<file path="src/rtl/uart_sipo.sv">
// rtl/uart_sipo.sv - serial-in parallel-out UART receiver with valid/ack output register
// Optional 2-of-3 majority sampling: define UART_SIPO_MAJORITY_EN.
module uart_sipo #(
    parameter int DIVIDER = 4096,
    parameter int CHAR_W  = 8,
    parameter int CNT_W   = $clog2(DIVIDER)
) (
    input  logic              clock_50M,
    input  logic              n_reset,
    input  logic              uart_rx_pin,
    input  logic              rx_ack,
    output logic [CHAR_W-1:0] rx_data,
    output logic              rx_valid,
    output logic              rx_frame_err,
    output logic              rx_overrun
);

    localparam int IDX_W = (CHAR_W > 1) ? $clog2(CHAR_W) : 1;

    localparam logic [2:0] WAIT_IDLE = 3'd0;
    localparam logic [2:0] IDLE      = 3'd1;
    localparam logic [2:0] START     = 3'd2;
    localparam logic [2:0] DATA      = 3'd3;
    localparam logic [2:0] STOP      = 3'd4;

    logic              sync1;
    logic              rxs;
    logic [2:0]        state;
    logic [CNT_W-1:0]  counter;
    logic [IDX_W-1:0]  bit_idx;
    logic [CHAR_W-1:0] shift;
    logic              accept_pending;
    logic              at_sample;
    logic              sample;

    always_ff @(posedge clock_50M or negedge n_reset) begin
        if (!n_reset) begin
            sync1 <= 1'b1;
            rxs   <= 1'b1;
        end else begin
            sync1 <= uart_rx_pin;
            rxs   <= sync1;
        end
    end

`ifdef UART_SIPO_MAJORITY_EN
    // hist[0] is rxs one cycle ago, hist[1] two cycles ago; vote includes the live rxs
    logic [1:0] hist;

    always_ff @(posedge clock_50M or negedge n_reset) begin
        if (!n_reset) begin
            hist <= 2'b11;
        end else begin
            hist <= {hist[0], rxs};
        end
    end

    always_comb begin
        sample = (hist[1] & hist[0]) | (hist[1] & rxs) | (hist[0] & rxs);
    end
`else
    always_comb begin
        sample = rxs;
    end
`endif

    // Start bit is sampled at half a bit period, every later bit a full period after that
    always_comb begin
        if (state == START) begin
            at_sample = (counter == CNT_W'(DIVIDER/2 - 1));
        end else begin
            at_sample = (counter == CNT_W'(DIVIDER - 1));
        end
    end

    always_ff @(posedge clock_50M or negedge n_reset) begin
        if (!n_reset) begin
            state          <= WAIT_IDLE;
            counter        <= '0;
            bit_idx        <= '0;
            shift          <= '0;
            accept_pending <= 1'b0;
            rx_frame_err   <= 1'b0;
        end else begin
            accept_pending <= 1'b0;
            rx_frame_err   <= 1'b0;
            case (state)
                WAIT_IDLE: begin
                    counter <= '0;
                    if (rxs) begin
                        state <= IDLE;
                    end
                end
                IDLE: begin
                    counter <= '0;
                    bit_idx <= '0;
                    if (!rxs) begin
                        state <= START;
                    end
                end
                START: begin
                    if (at_sample) begin
                        counter <= '0;
                        bit_idx <= '0;
                        state   <= sample ? IDLE : DATA;
                    end else begin
                        counter <= counter + 1'b1;
                    end
                end
                DATA: begin
                    if (at_sample) begin
                        shift   <= {sample, shift[CHAR_W-1:1]};
                        counter <= '0;
                        if (bit_idx == IDX_W'(CHAR_W - 1)) begin
                            bit_idx <= '0;
                            state   <= STOP;
                        end else begin
                            bit_idx <= bit_idx + 1'b1;
                        end
                    end else begin
                        counter <= counter + 1'b1;
                    end
                end
                STOP: begin
                    if (at_sample) begin
                        counter <= '0;
                        if (sample) begin
                            accept_pending <= 1'b1;
                            state          <= IDLE;
                        end else begin
                            rx_frame_err <= 1'b1;
                            state        <= WAIT_IDLE;
                        end
                    end else begin
                        counter <= counter + 1'b1;
                    end
                end
                default: begin
                    counter <= '0;
                    state   <= WAIT_IDLE;
                end
            endcase
        end
    end

    // An ack coinciding with an accept frees the register for the new char
    always_ff @(posedge clock_50M or negedge n_reset) begin
        if (!n_reset) begin
            rx_data    <= '0;
            rx_valid   <= 1'b0;
            rx_overrun <= 1'b0;
        end else if (accept_pending) begin
            if (!rx_valid || rx_ack) begin
                rx_data  <= shift;
                rx_valid <= 1'b1;
                if (rx_ack) begin
                    rx_overrun <= 1'b0;
                end
            end else begin
                rx_overrun <= 1'b1;
            end
        end else if (rx_ack && rx_valid) begin
            rx_valid   <= 1'b0;
            rx_overrun <= 1'b0;
        end
    end

endmodule

</file>
<file path="config.mk">
export PLATFORM = ihp-sg13g2
export DESIGN_NAME = uart_sipo
export DESIGN_NICKNAME = d
export VERILOG_FILES = /design/src/rtl/uart_sipo.sv
export SDC_FILE = /design/constraint.sdc
export NUM_CORES = 1
export LEC_CHECK = 0
export ABC_CLOCK_PERIOD_IN_PS = 1400
export BUFFER_PORTS_ARGS = -buffer_cell sg13g2_buf_2
export CORE_MARGIN = 20
export CORE_UTILIZATION = 42
export DETAILED_ROUTE_END_ITERATION = 7
export MAX_ROUTING_LAYER = Metal4
export PLACE_DENSITY = 0.63
export SLEW_MARGIN = 20
export SYNTH_ARGS = -nofsm -noshare
export SYNTH_HDL_FRONTEND = slang
export SYNTH_SLANG_ARGS = --single-unit
</file>
<file path="constraint.sdc">
create_clock -name clock_50M -period 1.4 [get_ports clock_50M]
set_input_delay 0.28 -clock clock_50M [delete_from_list [all_inputs] [get_ports clock_50M]]
set_output_delay 0.28 -clock clock_50M [all_outputs]
set_load 0.01 [all_outputs]
</file>
---- Word level (Yosys, flattened, before mapping) ----
Cells that the tools add are included.
operators by class
  $add $sub $neg .......................... 2
  equal/unequal tests ..................... 15
  multiplexer cells ....................... 28
  reductions and logical operators ........ 13
operators with widths
  kind                                                   number
  2-to-1 mux 3 bit                                       9
  2-to-1 mux 12 bit                                      2
  case mux 3 bit (5 select lines)                        1
  2-to-1 mux 1 bit                                       14
  adder 12 x 1 -> 12 bit, second input constant          1
  equality test 12 x 11 -> 1 bit, second input constant  1
  equality test 12 bit, second input constant            1
  != test 2 bit, second input constant                   6
  case mux 3 bit (3 select lines)                        1
  AND reduction 2 bit                                    4
  equality test 3 x 2 -> 1 bit, second input constant    2
  equality test 3 bit, second input constant             2
  AND reduction 6 bit                                    1
  adder 3 x 1 -> 3 bit, second input constant            1
  equality test 3 x 1 -> 1 bit, second input constant    1
  logical NOT 3 bit                                      1
  != test 3 bit, second input constant                   1
  AND reduction 3 bit                                    1
  nonzero test 3 bit                                     1
  OR reduction 3 bit                                     1
  2-to-1 mux 2 bit                                       1
  != test 2 x 1 -> 1 bit, second input constant          1
  nonzero test 2 bit                                     1
  logical AND 1 bit                                      1
  other kinds (2)                                        2
word-level totals
  bits in registers ....................... 40
  input port bits ......................... 4
  output and inout bits ................... 11
  word-level logic and storage cells ...... 69

---- Logic depth before layout (Yosys ltp) ----
  depth after elaboration ................. 4
  mapped depth ............................ 7
  depth with buffers taken out ............ 5

---- Worst setup path before layout ----
OpenSTA, ideal clock, no wires.
  kind .................................... register to register
  start ................................... register counter[1]
  end ..................................... register bit_idx[1]
  setup time .............................. 0.119 ns
  data arrival time ....................... 0.937 ns
  data required time ...................... 1.281 ns
  slack ................................... 0.344 ns
  cell stages (with the launch flop) ...... 7
  path buffers ............................ 1
  clock period less this slack ............ 1.056 ns
  path through ............................ dfrbpq_1 > nand4_1 > nor3_2 > o21ai_1 > buf_4 > or4_1 > nand3_1
on the way
  word-level cells in the longest chain between the ends .. 4
  elaborated cells between the ends (all ways) .. 6
  those cells by class .................... eq/ne: 4; mux: 1; reduce/logical: 1
ends and longest elaborated chain
  item                                                                           line    text
  start, declared                                                                29      logic [CNT_W-1:0] counter;
  start signal, assigned                                                         107     counter <= counter + 1'b1;
  start signal, assigned                                                         121     counter <= counter + 1'b1;
  start signal, assigned                                                         135     counter <= counter + 1'b1;
  equality test 12 bit / equality test 12 x 11 -> 1 bit (equally long branches)  72, 70
  2-to-1 mux 1 bit *                                                             69      if (state == START) begin
  != test 2 bit (no source line)                                                 n/a
  AND reduction 3 bit (no source line) *                                         n/a
  end signal, assigned                                                           118     bit_idx <= bit_idx + 1'b1;
  end, declared                                                                  30      logic [IDX_W-1:0] bit_idx;
Every way passes the cells marked *; elsewhere a longest branch is shown, timed or not.
A chain may end at the register's enable or synchronous reset.

---- Worst setup path after layout ----
  start ................................... register counter[0]
  end ..................................... register shift[0]
on the way
  word-level cells in the longest chain between the ends .. 3
  elaborated cells between the ends (all ways) .. 4
  those cells by class .................... eq/ne: 2; mux: 1; reduce/logical: 1
ends and longest elaborated chain
  item                                                                           line    text
  equality test 12 bit / equality test 12 x 11 -> 1 bit (equally long branches)  72, 70
  2-to-1 mux 1 bit *                                                             69
  AND reduction 2 bit (no source line) *                                         n/a
  end signal, assigned                                                           112     shift <= {sample, shift[CHAR_W-1:1]};
  end, declared                                                                  31      logic [CHAR_W-1:0] shift;
Marks and branches as above.

==> impl_metrics.py <==
metrics = {
    "status": {
        "outcome": "completed",
    },
    "setup_path": {
        "worst-path-buf-inv": 1,
        "crit_chain": "nand4_1, nor3_2, nand3_1, buf_1, mux2_1",
        "cp_slowest_cell": "dfrbpq_1",
        "critPathCaptureType": "flip-flop",
        "critical_path_class": "reg2reg",
        "r2r_cells": 5,
        "critPathLaunchType": "flip-flop",
        "worst_ep_required_time_ns": 1.51,
        "r2r_slack_ns": 0.16,
        "r2r_end": "shift[0]",
        "path_max_fanout": 8,
        "max_stage_delay_ns": 0.24,
        "r2r-start": "counter[0]",
        "critPathTopFamily": "simple AND/OR/NAND/NOR gates",
        "cp_data_arrival_time_ns": 1.35,
    },
    "flow_run": {
        "drv_cap": 0,
    },
    "sta": {
        "min_period_ns": 1.24,
        "hold_viol": 0,
        "hold_ws_ns": 0.155,
        "rsz0062_at_grt": "false",
        "relSlewSlack": 0.881,
        "fanout_violations": 0,
        "clock_skew_ns": 0.00318,
        "period_share": 0.887,
        "tightest_slew_ns": 0.299,
        "fmax_mhz": 805,
        "setup_violations": 0,
        "finalSetupTns_ns": 0,
        "maxSlewViolCount": 0,
    },
    "die": {
        "initial_utilization": 0.450,
        "tap-cell-count": 0,
        "die_area_um2": 16600,
        "rows": 22,
        "io_pins": 15,
        "die_h_um": 129,
        "die_w_um": 129,
        "core_area_um2": 7340,
    },
    "logic_synthesis": {
        "synth_fp_nets": 169,
        "yosysUniqueCellTypes": 30,
        "synth-seq-cells": 40,
        "synthCells": 165,
        "ys_warn_count": 1,
        "syn_avg_cell_area_um2": 20.0,
        "ys_seq_area_frac": 0.593,
        "netlist_area_um2": 3300,
    },
    "placement": {
        "port_buffers": 14,
        "gp_congestion": 0.581,
        "placed_area_um2": 3440,
        "hpwl_mm": 3.47,
    },
    "clocking": {
        "cts.sinks": 40,
        "cts_resized": 0,
        "insertion_delay_ns": 0.23,
        "cts_tree": "built",
        "clkSlewWorstSetupHoldPaths_ns": 0.04,
        "post-cts-setup-buffers": 0,
        "cts_root_buf": "buf_4",
        "hold_buffers": 0,
        "max-clock-path-buffers": 2,
        "cts-buffers-inserted": 9,
        "htreeDepth": 3,
    },
    "drt": {
        "drtIter0Drc": 51,
        "vias_per_cell": 5.96,
        "final_antenna_net_count": 0,
        "wl_per_cell_um": 22.7,
        "drc": 0,
        "routed_wl_mm": 4.43,
        "wl_metal4_um": 5,
        "dr_wl_metal3_mm": 1.89,
        "wl_metal2_mm": 2.54,
        "vias": 1162,
        "firstDrtPassIters": 4,
        "highest_layer": "Metal4",
    },
    "min_path": {
        "min_to": "sync1",
        "hp-start": "uart_rx_pin",
        "hold_path_class": "in2reg",
        "holdPathStages": 2,
    },
    "global_route": {
        "antenna_found_initial": 0,
        "grt_pass1_vias": 1214,
        "grt_max_degree": 9,
        "grt_usage": 0.0564,
        "grt_pass1_wl_mm": 7.15,
        "grt_overflow": 0,
    },
    "final_layout": {
        "nFillCells": 420,
        "area_growth_pct": 7.96,
        "seq_area_um2": 1960,
        "design_area_um2": 3570,
        "n_antenna_cell": 0,
        "layout_commonest_cell": "dfrbpq_1",
        "multiInputGateArea_um2": 1210,
        "drive_gt1_frac": 0.128,
        "final_cell_mix": "dfrbpq_1, nor2_1, mux2_1",
        "final_nets": 201,
    },
    "pwr": {
        "ir_drop_mv": 3.60,
        "p_leak_nw": 252,
        "p_per_area_nw_per_um2": 651,
    },
}
worst max-delay path by stage:
stage               start          to  slack [ns]  depth (start not counted)
3_5_place_dp   counter[0]    state[0]        0.16                          6
4_1_cts        counter[1]    shift[4]        0.15                          5
6_report       counter[0]    shift[0]        0.16                          5
5_1_grt        counter[0]    state[0]        0.03                          6
3_3_place_gp   counter[6]    shift[0]        0.19                          5
2_1_floorplan  counter[1]  bit_idx[1]        0.34                          6
metal layers:
| metal | track usage | vias up |
|---|---|---|
| Metal5 | - | - |
| Metal4 | 0 | 0 |
| Metal3 | 0.0620 | 2 |
| Metal2 | 0.105 | 501 |
| Metal1 | - | 659 |
cells in the mapped netlist:
library cell | number | area (um^2)
a21o_1 | 1 | 12.7
a21oi_1 | 6 | 54.4
a221oi_1 | 1 | 14.5
a22oi_1 | 1 | 10.8
and2_1 | 2 | 18.1
and3_1 | 1 | 12.7
and4_1 | 1 | 14.5
buf_1 | 1 | 7.26
buf_2 | 1 | 9.07
buf_4 | 4 | 58.1
buf_8 | 1 | 23.6
dfrbpq_1 | 40 | 1960
inv_1 | 6 | 32.7
mux2_1 | 16 | 290
nand2_1 | 12 | 87.1
nand2b_1 | 5 | 45.4
nand3_1 | 10 | 90.7
nand3b_1 | 2 | 25.4
nand4_1 | 4 | 43.5
nor2_1 | 18 | 131
nor2b_1 | 2 | 18.1
nor3_1 | 6 | 54.4
nor3_2 | 1 | 16.3
nor4_1 | 1 | 10.9
o21ai_1 | 8 | 72.6
or2_1 | 2 | 18.1
or3_1 | 1 | 12.7
or4_1 | 1 | 14.5
xnor2_1 | 4 | 58.1
xor2_1 | 6 | 87.1
worst register-to-register path, stage delays in order, from the launching register on:
cell and delay (ns):
dfrbpq_1 0.24, nand4_1 0.17, nor3_2 0.21, nand3_1 0.14, buf_1 0.20, mux2_1 0.17
sequential cells by signal, indices dropped and copies added, names as in the netlist:
register        count
rx_overrun          1
bit_idx             3
counter            12
rx_valid            1
sync1               1
state               3
rxs                 1
rx_data             8
accept_pending      1
shift               8
rx_frame_err        1
where the power goes:
part	total [W]	switching, W	internal, W
Clock	0.000471	0.000236	0.000235
Combinational	0.000132	0.0000647	0.0000669
Sequential	0.00172	0.0000556	0.00166
final cells by class:
type / instances / share of cell area
Clock buffer: 9 / 0.0366
Inverter: 6 / 0.00916
Multi-Input combinational cell: 112 / 0.340
Sequential cell: 40 / 0.549
Timing Repair Buffer: 28 / 0.0646
cells by family after synthesis:
family | share of synthesized area
buf+inv | 0.0395
simple gates | 0.186
mux | 0.0879
xor+xnor | 0.0439
compound gates | 0.0500
flops | 0.593
metrics by stage:
step                setup WS [ns]  power (W)  cells  utilization
global placement            0.186    0.00185    186        0.468
finish                      0.158    0.00232    195        0.486
CTS                         0.145    0.00234    195        0.486
floorplan                   0.344    0.00182    165            -
detailed placement          0.156    0.00187    186        0.468
global route               0.0308    0.00242    195        0.486
No activity file was read; power rests on OpenSTA's default activity.
